$ cat config.mk
export PLATFORM = ihp-sg13g2
export DESIGN_NAME = dmg_line_fetch
export DESIGN_NICKNAME = d
export VERILOG_FILES = /design/src/rtl/dmg_pkg.sv /design/src/rtl/dmg_line_bank.sv /design/src/rtl/dmg_line_fetch.sv
export SDC_FILE = /design/constraint.sdc
export NUM_CORES = 1
export LEC_CHECK = 0
export BUFFER_PORTS_ARGS = -buffer_cell sg13g2_buf_2
export CORE_MARGIN = 22
export CORE_UTILIZATION = 50
export CTS_CLUSTER_SIZE = 8
export DETAILED_ROUTE_END_ITERATION = 7
export PLACE_DENSITY = 0.67
export SYNTH_ARGS = -nofsm -noshare
export SYNTH_HDL_FRONTEND = slang
export SYNTH_HIERARCHICAL = 1
export SYNTH_SLANG_ARGS = --single-unit
$ cat constraint.sdc
create_clock -name clk_8m -period 4.1 [get_ports clk_8m]
set_clock_uncertainty 0.05 [all_clocks]
set_input_delay 0.615 -clock clk_8m [delete_from_list [all_inputs] [get_ports clk_8m]]
set_output_delay 0.615 -clock clk_8m [all_outputs]
set_load 0.01 [all_outputs]
$ cat src/rtl/dmg_pkg.sv
// Shared definitions for the DMG line fetcher: display geometry, fetch FSM
// states and the row-to-byte-offset helper.
package dmg_pkg;

    localparam int COLS          = 160;
    localparam int ROWS          = 144;
    localparam int BYTES_PER_ROW = COLS / 4;
    localparam int COL_W         = 6;

    typedef enum logic [1:0] {
        IDLE,
        REQ,
        GAP,
        DRAIN
    } fetch_state_t;

    // row * 40 built from two shifts; callers truncate to their address width
    function automatic logic [15:0] row_offset(input logic [7:0] row);
        logic [15:0] r;
        r = {8'd0, row};
        return (r << 5) + (r << 3);
    endfunction

endpackage

$ cat src/rtl/dmg_line_bank.sv
// Ping-pong line buffer: one bank is displayed while the other is filled.
// A swap exchanges roles and invalidates the bank that becomes the fill bank.
module dmg_line_bank
    import dmg_pkg::*;
(
    input  logic             clk_8m,
    input  logic             rst,
    input  logic             swap,
    input  logic             wr_en,
    input  logic [COL_W-1:0] wr_col,
    input  logic [7:0]       wr_data,
    input  logic             set_valid,
    input  logic [COL_W-1:0] rd_col,
    output logic [7:0]       rd_data,
    output logic             rd_valid
);

    logic [7:0] mem [2][BYTES_PER_ROW];
    logic       disp_sel;
    logic       fill_sel;
    logic [1:0] valid;

    assign fill_sel = ~disp_sel;
    assign rd_valid = valid[disp_sel];

    // Bank roles and per-bank valid flags
    // NOTE: clocked state uses <= so every flop samples pre-edge values; = here would create order-dependent races.
    always_ff @(posedge clk_8m) begin
        if (rst) begin
            disp_sel <= 1'b0;
            valid    <= 2'b00;
        end else if (swap) begin
            disp_sel        <= ~disp_sel;
            valid[disp_sel] <= 1'b0;
        end else if (set_valid) begin
            valid[fill_sel] <= 1'b1;
        end
    end

    // Byte storage, written only from fetched RAM data
    // NOTE: storage is deliberately not reset; the valid flags gate every read, and a reset here would block RAM inference.
    always_ff @(posedge clk_8m) begin
        if (wr_en) begin
            mem[fill_sel][wr_col] <= wr_data;
        end
    end

    // Display-bank read, guarded against columns past the end of the row
    // NOTE: every always_comb output gets a default first, so no path leaves it unassigned and no latch is inferred.
    always_comb begin
        rd_data = 8'h00;
        if (rd_col < COL_W'(BYTES_PER_ROW)) begin
            rd_data = mem[disp_sel][rd_col];
        end
    end

endmodule

$ cat src/rtl/dmg_line_fetch.sv
// Line prefetcher for the DMG LCD controller: on each row change it fetches
// the following row from the packed 2bpp framebuffer into the fill bank and
// serves pixels of the current row from the display bank.
module dmg_line_fetch
    import dmg_pkg::*;
#(
    parameter int            AW      = 13,
    parameter logic [AW-1:0] FB_BASE = '0
) (
    input  logic          clk_8m,
    input  logic          rst,
    input  logic [8:0]    pix_x,
    input  logic [7:0]    pix_y,
    output logic [1:0]    pix_data,
    output logic          mem_req,
    output logic [AW-1:0] mem_addr,
    input  logic          mem_ack,
    input  logic [7:0]    mem_rdata,
    output logic          fetch_underrun
);

    fetch_state_t     state_q, state_d;
    logic [7:0]       prev_y, row_q, next_row, tgt_row;
    logic             line_chg, tgt_ok;
    logic [COL_W-1:0] col_q, col_d;
    logic [AW-1:0]    addr_q, addr_d;
    logic             load_addr, bank_we, bank_set_valid, underrun_set;
    logic [7:0]       rd_data;
    logic             rd_valid;

    assign line_chg = (pix_y != prev_y);
    assign next_row = pix_y + 8'd1;
    // Row the next fetch targets; a line change this cycle supersedes the held row
    assign tgt_row  = line_chg ? next_row : row_q;
    assign tgt_ok   = (tgt_row < 8'(ROWS));

    assign mem_req  = (state_q == REQ) || (state_q == DRAIN);
    assign mem_addr = addr_q;

    // Track the controller row and latch the row to prefetch
    always_ff @(posedge clk_8m) begin
        if (rst) begin
            prev_y <= 8'hFF;
            row_q  <= 8'h00;
        end else begin
            prev_y <= pix_y;
            if (line_chg) begin
                row_q <= next_row;
            end
        end
    end

    // Fetch FSM state, column, held address and sticky underrun flag
    always_ff @(posedge clk_8m) begin
        if (rst) begin
            state_q        <= IDLE;
            col_q          <= '0;
            addr_q         <= '0;
            fetch_underrun <= 1'b0;
        end else begin
            state_q <= state_d;
            col_q   <= col_d;
            addr_q  <= addr_d;
            if (underrun_set) begin
                fetch_underrun <= 1'b1;
            end
        end
    end

    // Next-state, bank write and address load decisions
    always_comb begin
        state_d        = state_q;
        col_d          = col_q;
        addr_d         = addr_q;
        load_addr      = 1'b0;
        bank_we        = 1'b0;
        bank_set_valid = 1'b0;
        underrun_set   = 1'b0;

        case (state_q)
            IDLE: begin
                if (line_chg && tgt_ok) begin
                    state_d   = REQ;
                    col_d     = '0;
                    load_addr = 1'b1;
                end
            end
            REQ: begin
                if (line_chg) begin
                    underrun_set = 1'b1;
                    if (mem_ack) begin
                        // The ack retires the outstanding read; its byte is dropped
                        state_d   = tgt_ok ? REQ : IDLE;
                        col_d     = '0;
                        load_addr = tgt_ok;
                    end else begin
                        state_d = DRAIN;
                    end
                end else if (mem_ack) begin
                    bank_we = 1'b1;
                    if (col_q == COL_W'(BYTES_PER_ROW - 1)) begin
                        bank_set_valid = 1'b1;
                        state_d        = IDLE;
                    end else begin
                        col_d   = col_q + 1'b1;
                        state_d = GAP;
                    end
                end
            end
            GAP: begin
                if (line_chg) begin
                    underrun_set = 1'b1;
                    state_d      = tgt_ok ? REQ : IDLE;
                    col_d        = '0;
                    load_addr    = tgt_ok;
                end else begin
                    state_d   = REQ;
                    load_addr = 1'b1;
                end
            end
            DRAIN: begin
                if (mem_ack) begin
                    state_d   = tgt_ok ? REQ : IDLE;
                    col_d     = '0;
                    load_addr = tgt_ok;
                end
            end
            default: state_d = IDLE;
        endcase

        if (load_addr) begin
            addr_d = FB_BASE + AW'(row_offset(tgt_row)) + AW'(col_d);
        end
    end

    dmg_line_bank u_bank (
        .clk_8m    (clk_8m),
        .rst       (rst),
        .swap      (line_chg),
        .wr_en     (bank_we),
        .wr_col    (col_q),
        .wr_data   (mem_rdata),
        .set_valid (bank_set_valid),
        .rd_col    (pix_x[7:2]),
        .rd_data   (rd_data),
        .rd_valid  (rd_valid)
    );

    // Registered pixel select; blank outside the visible columns or on an invalid bank
    always_ff @(posedge clk_8m) begin
        if (rst) begin
            pix_data <= 2'b00;
        end else if ((pix_x < 9'(COLS)) && rd_valid) begin
            pix_data <= rd_data[{pix_x[1:0], 1'b0} +: 2];
        end else begin
            pix_data <= 2'b00;
        end
    end

endmodule

==> qor.yml, run 1 <==
status: "complete, but fails checks"
violations: "fanout limit"
grt_pass1_wl_um: 171000
fp-row-count: 93
post-cts-setup-buffer-count: 0
grt_max_degree: 17
max_freq_ghz: 0.343
drtPass1Iterations: 5
seq_area_frac_synth: 0.538
die_h_um: 397
r2r_slack_ns: 1.41
p_leak_nw: 3810
worstMarginPinSlew_ns: 0.758
combPwrFrac: 0.043
first_global_vias: 22030
ys_seq_elements: 684
cts_max_level: 4
hold_buffers: 0
finalCritPeriodShare: 0.710
syn_area_um2: 62300
syn_inst: 2441
yosys_warnings: 4
drt-initial-drc-count: 734
start_util: 0.502
drtAntennaViolNets: 0
cp-start-kind: "primary input"
routabilityCongestion: 0.492
seqPwrFrac: 0.575
tns_ns: 0
pin_count: 45
wl_per_cell_um: 35.4
critPathCaptureType: "flop"
syn_avg_cell_area_um2: 25.5
dr_total_vias: 20060
fillerInstances: 6083
drt_drc_violations_left: 0
final_hold_viol_count: 0
max-slew-margin-rel: 0.698
port-buffer-count: 44
cts_root_buf: "buf_16"
internal_power_w: 0.0134
peakVddDrop_v: 0.00473
swShare: 0.153
clock_sinks: 684
vias_per_cell: 6.20
setup_viol: 0
clk_pin_slew_ns: 0.02
dp_hpwl_um: 86000
nNetsFinal: 3252
drive_gt1_frac: 0.0755
reg2regPathDepth: 10
taps: 0
area_growth_pct: 13.1
p_sw_w: 0.00241
die_width_um: 397
crit_path_max_fanout: 8
min_path_cells: 2
antenna_cells: 0
antenna_found_initial: 0
synthDistinctLibCells: 40
cts_tree: "done"
p_per_area_nw_per_um2: 224
slowest_delay_ns: 0.62
fin_util: 0.568
synth-main-ff-cell: "dfrbpq_1"
cts_buffers: 103
cp_slowest_cell: "nor2_1"
cts_resized: 0
fin_crit_ns: 2.91
r2r_end: "u_bank/mem[0][281]"
hp-class: "reg -> reg"
clk_path_buf_depth: 3
path_cells: "buf_2, xnor2_1, and4_1, nand2_2, or2_1, or2_1, inv_1, and2_1, nand2_1, nor2_1, mux2_1"
die_area_um2: 158000
cap_violations: 0
grt_overflow: 0
core_area_um2: 124000
grt_setup_unrepaired: "no"
clkLatencyLatePin_ns: 0.35
finalMaxSlewViolations: 0
cp.required_ns: 4.27
crit_top_cell: "or2_1"
worstHoldEndpoint: "fetch_underrun"
drv_fanout: 1
critical_path_class: "in -> reg"
grt_usage: 0.0936
r2r_start: "prev_y[1]"
cp.arrival_ns: 3.08
hp-start: "fetch_underrun"
p_clk_frac: 0.382
routed_wl_um: 114000
==> placed cells by master, fill, tap and decap left out, drive strengths merged, types with 28 or more instances in the layout <==
cell,count
dfrbpq,684
tiehi,684
mux2,664
buf,385
mux4,168
nor2,128
nand2,74
o21ai,72
a21oi,48
nand2b,43
nand3,38
xnor2,29
nor2b,28
==> synthesized netlist by cell type, types with 19 or more instances <==
library cell	count	area [µm²]
nor2b_1	21	191
nor2_1	76	552
and2_1	23	209
xnor2_1	29	421
buf_2	29	263
mux4_1	168	6400
a21oi_1	46	417
dfrbpq_1	684	33500
or2_1	23	209
a22oi_1	19	206
buf_8	37	873
nor2_2	52	566
nand2_1	71	515
o21ai_1	72	653
a221oi_1	19	276
buf_1	87	631
buf_4	108	1570
nand3_1	38	345
nand2b_1	40	363
mux2_1	664	12000
==> routing by layer <==
metal	global-route usage	wire, µm	vias up
Metal4	0.000504	1890	0
Metal5	0	0	-
Metal2	0.224	60200	9355
Metal1	-	-	10406
Metal3	0.157	52400	299
==> power by group through the flow <==
stage | Combinational [W] | Sequential, W | Clock, W
floorplan | 0.000564 | 0.00915 | 0
global placement | 0.000654 | 0.00915 | 0
detailed placement | 0.000663 | 0.00915 | 0
CTS | 0.000664 | 0.00908 | 0.00606
global route | 0.000732 | 0.00908 | 0.00630
finish | 0.000675 | 0.00908 | 0.00602
==> critical path: cells and delay by family <==
| family | cells | cell delay (ns) |
|---|---|---|
| XOR/XNOR | 1 | 0.13 |
| buffers and inverters | 2 | 0.25 |
| multiplexers | 1 | 0.28 |
| AND/OR/NAND/NOR | 7 | 1.81 |
==> sequential cells by signal (all words and copies together) (netlist names), named ones only <==
register,flops
state_q,2
mem_addr,13
prev_y,8
u_bank/disp_sel,1
fetch_underrun,1
u_bank/valid,2
pix_data,2
col_q,6
row_q,8
u_bank/mem,640
==> metrics by stage <==
stage / area, µm² / cells / total power (W) / setup WS, ns / hold WS (ns)
floorplan: 67200 / 3123 / 0.00971 / 1.51 / 0.230
global placement: 65300 / 3119 / 0.00980 / 0.861 / 0.225
detailed placement: 65300 / 3119 / 0.00981 / 0.810 / 0.234
CTS: 70400 / 3233 / 0.0158 / 1.24 / 0.240
global route: 70400 / 3233 / 0.0161 / 1.06 / 0.268
finish: 70400 / 3233 / 0.0158 / 1.19 / 0.235
==> worst max path at each step <==
stage | from | to | slack [ns] | cells past startpoint
final | pix_y[1] | u_bank/mem[0][281] | 1.19 | 11
after global routing | pix_y[4] | mem_addr[11] | 1.06 | 13
after CTS | pix_y[1] | u_bank/mem[0][285] | 1.24 | 11
after detailed placement | pix_y[1] | u_bank/mem[0][285] | 0.81 | 11
after global placement | pix_y[1] | u_bank/mem[0][285] | 0.86 | 11
after floorplan | pix_y[5] | u_bank/mem[0][136] | 1.51 | 18
==> final cells by class <==
type                    instances  area, µm²  share of cell area
clock buffers                 113       5130              0.0728
tie cells                     684       4960              0.0705
flip-flops and latches        684      33500               0.476
multi-input cells            1463      24700               0.350
inverters                      16       90.7             0.00129
clock inverters                 1       10.9            0.000155
repair buffers                272       2070              0.0294
==> cells by family (layout without fill, tap and decap cells) <==
| kind of cell | count (synthesis) | count (layout) | synth area share |
|---|---|---|---|
| AO/OA/AOI/OAI | 174 | 174 | 0.0286 |
| XOR/XNOR | 36 | 36 | 0.00839 |
| buffers and inverters | 292 | 402 | 0.0659 |
| flip-flops | 684 | 684 | 0.538 |
| multiplexers | 832 | 832 | 0.296 |
| other | 2 | 684 | 0.000233 |
| AND/OR/NAND/NOR | 421 | 421 | 0.0628 |
Power figures use the tool's default switching activity.
==> run 2: changes to the inputs <==
PLACE_DENSITY = 0.7   (was 0.67)
clock period = 2.4 ns   (was 4.1 ns; I/O delays follow)
==> run 2 against run 1 <==
Against the previous run: the flow still finishes with violations (fanout limit); largest power group unchanged; die area is the same; combinational power grew 79%; sequential cell count is the same; worst hold slack lost 0.10 ns; via count grew 4.5%; critical endpoint is now mem_addr[10]; largest cell class unchanged.
==> qor.yml, run 2 (synthesized netlist as in run 1, its figures left out) <==
most-common-layout-cells: "684 x dfrbpq_1, 684 x tiehi, 664 x mux2_1"
hp-start: "rst"
r2r_start: "col_q[2]"
port-buffer-count: 44  # unchanged
regMostFlops: "u_bank/mem"
cts_buffers: 103  # unchanged
grt_pass1_wl_um: 176000  # +2.9%
fin_util: 0.584  # +0.0163
fin_ws_ns: 0.141  # -1.05 ns
hold_buffers: 0  # unchanged
path_cells: "and4_1, mux2_1, or4_1, a21oi_2, buf_1, o21ai_1, a221oi_1, o21ai_1, buf_2, o21ai_1, a21o_1, and2_1, o21ai_1, a21oi_1"
routed_wl_um: 118000  # +2.8%
grt_setup_unrepaired: "yes"
clock_sinks: 684  # unchanged
crit_path_max_fanout: 6  # -2
die_width_um: 397  # unchanged
cts_max_level: 4  # unchanged
fin_crit_ns: 2.26
antenna_cells: 0  # unchanged
status: "complete, but fails checks"
cap_violations: 0  # unchanged
antenna_found_initial: 0  # unchanged
routabilityCongestion: 0.499  # +1.5%
final_hold_viol_count: 0  # unchanged
drtAntennaViolNets: 0  # unchanged
cp.required_ns: 2.57  # -1.70 ns
drv_fanout: 1  # unchanged
dr_total_vias: 20960  # +4.5%
drt_drc_violations_left: 0  # unchanged
hp-class: "in -> reg"
pin_count: 45  # unchanged
largest_register_ffs: 640  # unchanged
design_area_um2: 72500  # +2.9%
drive_gt1_frac: 0.114  # +0.0390
grt_max_degree: 17  # unchanged
first_global_vias: 22880  # +3.9%
setup_viol: 0  # unchanged
dp_hpwl_um: 88300  # +2.7%
p_leak_nw: 3730  # -2.0%
drtPass1Iterations: 4  # -1
cp-startpoint: "col_q[2]"
finalMaxSlewViolations: 0  # unchanged
place_area_um2: 67300  # +3.1%
area_growth_pct: 16.3
violations: "fanout limit"
max_freq_ghz: 0.443
clkLatencyLatePin_ns: 0.35  # about the same
peakVddDrop_v: 0.00657  # +39%
grt_overflow: 0  # unchanged
cts_root_buf: "buf_16"
clk_pin_slew_ns: 0.03  # about the same
tns_ns: 0  # unchanged
worstMarginPinSlew_ns: 0.609  # -0.149 ns
cts_tree: "done"
finalCritPeriodShare: 0.941
critPathCaptureType: "flop"
cp-start-kind: "flop"
fillerInstances: 5906  # -2.9%
whs_ns: 0.130  # -0.105 ns
core_area_um2: 124000  # unchanged
pre_cts_ws_ns: -0.124  # -0.934 ns
die_area_um2: 158000  # unchanged
drt-initial-drc-count: 929  # +27%
slowest_delay_ns: 0.24  # -0.38 ns
nNetsFinal: 3400  # +4.6%
crit_top_cell: "o21ai_1"
die_h_um: 397  # unchanged
clk_path_buf_depth: 3  # unchanged
wl_per_cell_um: 34.8  # -1.7%
fp-row-count: 93  # unchanged
p_per_area_nw_per_um2: 373  # +66%
taps: 0  # unchanged
grt_usage: 0.0960  # +0.00240
vias_per_cell: 6.20  # about the same
cp.arrival_ns: 2.43  # -0.65 ns
start_util: 0.502  # unchanged
critical_path_class: "reg -> reg"
max-slew-margin-rel: 0.757  # +0.0595
cp_slowest_cell: "and4_1"
-- run 2: repair_timing --
item                       in CTS  in global routing
setup buffers                   0                  1
gates resized for setup         0                  1
setup endpoints to repair       0                  5
-- run 2: through the flow --
| stage | instances | total power, W |
|---|---|---|
| floorplan | 3123 | 0.0166 |
| global placement | 3266 | 0.0168 |
| detailed placement | 3266 | 0.0168 |
| CTS | 3380 | 0.0270 |
| global route | 3381 | 0.0276 |
| finish | 3381 | 0.0270 |
-- run 2: path summary, 6_finish.rpt --
check | slack (ns) | cells past startpoint | to
worst min-delay path | 0.13 | 2 | mem_addr[0]
worst min register to register | 0.24 | 2 | fetch_underrun
worst max register to register | 0.14 | 14 | mem_addr[10]
worst max-delay path | 0.14 | 14 | mem_addr[10]
-- run 2: cell type report --
cell class	instances	area [µm²]	area share
clock buffers	113	5130	0.0707
tie cells	684	4960	0.0685
inverters	16	90.7	0.00125
multi-input cells	1463	24700	0.340
flip-flops and latches	684	33500	0.462
repair buffers	420	4090	0.0565
clock inverters	1	10.9	0.000150
-- run 2: critical path, delay by kind of cell, from the launching register on --
kind | cells | cell delay, ns
multiplexers | 1 | 0.21
AO/OA/AOI/OAI | 8 | 0.91
flip-flops | 1 | 0.19
AND/OR/NAND/NOR | 3 | 0.54
buffers and inverters | 2 | 0.24
-- run 2: power by group --
group / switching (W) / internal [W]
logic: 0.000657 / 0.000551
registers: 0.0000203 / 0.0155
clock network: 0.00345 / 0.00683
-- run 2: per-layer routing --
layer   vias to the layer above  part of all wire  global-route usage  wire length [µm]
Metal2                     9835              0.53               0.235             62600
Metal4                       14             0.027             0.00289              3180
Metal1                    10714                 -                   -                 -
Metal5                        -            0.0014            0.000299               166
Metal3                      397              0.44               0.154             51700
==> run 3: changes to the inputs <==
ABC_AREA = 1   (was default)
==> run 3 against run 2 <==
Against the previous run: the flow still finishes with violations (fanout limit); register-to-register slack barely moved; maximum frequency barely moved; synthesized area rose by 5.2%; first-iteration DRC count rose by 72%; sequential share of layout area fell by 2.1 points; worst hold slack improved by 0.019 ns; final area rose by 4.8%; via count rose by 43%; critical endpoint is now mem_addr[0]; largest power group unchanged; highest routed layer unchanged.
==> qor.yml, run 3 <==
status: "complete, but fails checks"
violations: "fanout limit"
combPwrFrac: 0.054  # +0.009
p_leak_nw: 3770  # +0.84%
worstHoldEndpoint: "prev_y[1]"
grt_max_degree: 17  # unchanged
crit_top_cell: "buf_1"
clk_path_buf_depth: 3  # unchanged
final_hold_viol_count: 0  # unchanged
yosys_warnings: 4  # unchanged
cp_num_buf_inv: 11  # +9
slowest_delay_ns: 0.19  # -0.05 ns
core_area_um2: 130000  # +4.8%
most-common-layout-cells: "963 x nand2_1, 745 x o21ai_1, 684 x dfrbpq_1, 684 x tiehi, 471 x nand3_1"
synth-main-ff-cell: "dfrbpq_1"
grt_pass1_wl_um: 205000  # +17%
drtAntennaViolNets: 0  # unchanged
peakVddDrop_v: 0.0136  # +110%
p_per_area_nw_per_um2: 360  # -3.5%
p_clk_frac: 0.378  # -0.003
finalMaxSlewViolations: 0  # unchanged
yosysTopAreaCellShare: 0.511  # -0.0267
clk_pin_slew_ns: 0.02  # about the same
drtPass1Iterations: 5  # +1
area_growth_pct: 15.9
port-buffer-count: 44  # unchanged
syn_area_um2: 65600  # +5.2%
synthTopCellsByArea: "dfrbpq_1 51%, nand2_1 11%, o21ai_1 10%"
cp_top_family: "buffers and inverters"
finalCritPeriodShare: 0.941  # about the same
yosysMostFrequentCell: "nand2_1"
cts_tree: "done"
drv_fanout: 1  # unchanged
drt-initial-drc-count: 1600  # +72%
r2r_slack_ns: 0.15  # about the same
critPathCaptureType: "flop"
dr_total_vias: 29946  # +43%
largest_register_ffs: 640  # unchanged
antenna_cells: 0  # unchanged
antenna_found_initial: 0  # unchanged
regMostFlops: "u_bank/mem"
seqPwrFrac: 0.568  # -0.006
drive_gt1_frac: 0.0901  # -0.0243
taps: 0  # unchanged
grt_setup_unrepaired: "yes"
routed_wl_um: 135000  # +15%
cp-start-kind: "primary input"
dp_hpwl_um: 103000  # +16%
layout.cells.most_common: "nand2_1"
synth_top_cell_by_area: "dfrbpq_1"
hold_buffers: 0  # unchanged
ys_seq_elements: 684  # unchanged
max-slew-margin-rel: 0.808  # +0.0506
worstMarginPinSlew_ns: 0.482  # -0.127 ns
cp_slowest_cell: "nor3_2"
setup_viol: 0  # unchanged
syn_inst: 4133  # +69%
r2r_end: "mem_addr[0]"
grt_overflow: 0  # unchanged
crit_path_max_fanout: 8  # +2
p_sw_w: 0.00451  # +9.1%
start_util: 0.504  # +0.00211
cp.required_ns: 2.57  # about the same
p_total_w: 0.0273  # +1.1%
reg2regPathDepth: 22  # +8
min_path_cells: 2  # unchanged
routabilityCongestion: 0.493  # -1.3%
swShare: 0.165  # +0.0120
seq_area_frac_synth: 0.511  # -0.0267
vias_per_cell: 5.71  # -7.9%
fin_util: 0.585  # about the same
internal_power_w: 0.0228  # -0.31%
critical_path_class: "in -> reg"
first_global_vias: 29881  # +31%
max_freq_ghz: 0.443  # about the same
pin_count: 45  # unchanged
drt_drc_violations_left: 0  # unchanged
wl_per_cell_um: 25.8  # -26%
synthDistinctLibCells: 36  # -10%
clkLatencyLatePin_ns: 0.35  # about the same
cap_violations: 0  # unchanged
cts_max_level: 4  # unchanged
r2r_start: "prev_y[7]"
path_cells: "buf_2, nand2_2, nor3_2, nand3_1, buf_1, nand2_1, nand3_1, nand2_2, nand3_1, nand2_2, buf_1, buf_1, buf_1, buf_1, buf_1, buf_1, buf_1, buf_1, nor2_1, nor3_2, buf_2, o21ai_1, a21oi_1"
cts_root_buf: "buf_16"
die_width_um: 406  # +2.3%
hp-class: "in -> reg"
clock_sinks: 684  # unchanged
syn_avg_cell_area_um2: 15.9  # -38%
grt_usage: 0.105  # +0.00921
fillerInstances: 7060  # +20%
synth.cells.most_frequent: "965 x nand2_1, 745 x o21ai_1, 684 x dfrbpq_1"
cp.arrival_ns: 2.43  # about the same
nNetsFinal: 5266  # +55%
fp-row-count: 95  # +2.2%
hp-start: "pix_y[1]"
cts_buffers: 103  # unchanged
die_area_um2: 165000  # +4.6%
whs_ns: 0.150  # +0.0194 ns
die_h_um: 406  # +2.3%
fin_crit_ns: 2.26  # -0.00161 ns
-- run 3: cell types whose count changed after synthesis, moves of 108 or more --
cell / delta
o21ai_1: +673
nand2_1: +894
inv_1: +108
nand3_1: +433
mux2_1: -664
nand2b_1: +259
mux4_1: -168
-- run 3: worst register-to-register path: cells and delay by family, from the launching register on --
| kind | cells | stage delay, ns |
|---|---|---|
| AO/OA/AOI/OAI | 2 | 0.16 |
| buffers and inverters | 10 | 0.86 |
| AND/OR/NAND/NOR | 9 | 0.79 |
| XOR/XNOR | 1 | 0.09 |
| flip-flops | 1 | 0.18 |
-- run 3: cells by family (layout without fill, tap and decap cells) --
logic type             Yosys count  in the layout  synth area share
AO/OA/AOI/OAI                  881            881             0.123
XOR/XNOR                        30             30           0.00664
AND/OR/NAND/NOR               1992           1992             0.252
buffers and inverters          544            976             0.107
flip-flops                     684            684             0.511
other                            2            684          0.000221
-- run 3: layout make-up --
cell class,instances,area (µm²),share of cell area
clock buffers,113,5130,0.0675
repair buffers,718,6450,0.0849
inverters,144,882,0.0116
flip-flops and latches,684,33500,0.441
multi-input cells,2903,25000,0.329
clock inverters,1,10.9,0.000143
tie cells,684,4960,0.0653
-- run 3: worst max path at each step --
stage | startpoint | to | slack (ns) | depth (start not counted)
after floorplan | pix_y[3] | mem_addr[12] | 0.07 | 25
after global placement | pix_y[3] | mem_addr[12] | -0.04 | 28
after detailed placement | pix_y[1] | mem_addr[12] | -0.07 | 28
after CTS | flop | pix_data[1] | 0.06 | 18
after global routing | prev_y[7] | mem_addr[3] | -0.07 | 22
final | pix_y[1] | mem_addr[0] | 0.14 | 23
-- run 3: stage by stage --
stage / setup WS (ns) / setup TNS (ns) / instance area, µm² / std cells
after floorplan: 0.0698 / 0 / 70500 / 4815
after global placement: -0.0406 / -0.0713 / 70600 / 5109
after detailed placement: -0.0663 / -0.508 / 70600 / 5111
after CTS: 0.0632 / 0 / 75800 / 5225
after global routing: -0.0737 / -0.487 / 76000 / 5247
final: 0.142 / 0 / 76000 / 5247
-- run 3: power by group through the flow --
stage          clock (W)  sequential (W)  combinational (W)
6_report          0.0103          0.0155            0.00147
5_1_grt           0.0108          0.0155            0.00163
4_1_cts           0.0104          0.0155            0.00143
3_5_place_dp           0          0.0156            0.00142
3_3_place_gp           0          0.0156            0.00141
2_1_floorplan          0          0.0156           0.000978
-- run 3: layer usage --
metal / routed length (µm) / GRT usage / vias up
Metal5: 60 / 0 / -
Metal4: 5310 / 0.00263 / 13
Metal3: 62900 / 0.179 / 759
Metal2: 67100 / 0.245 / 13526
Metal1: - / - / 15648
-- run 3: repair_timing --
item | 4_1_cts | 5_1_grt
setup buffers | 0 | 22
endpoints found under the setup margin | 0 | 6
resized for setup | 0 | 7
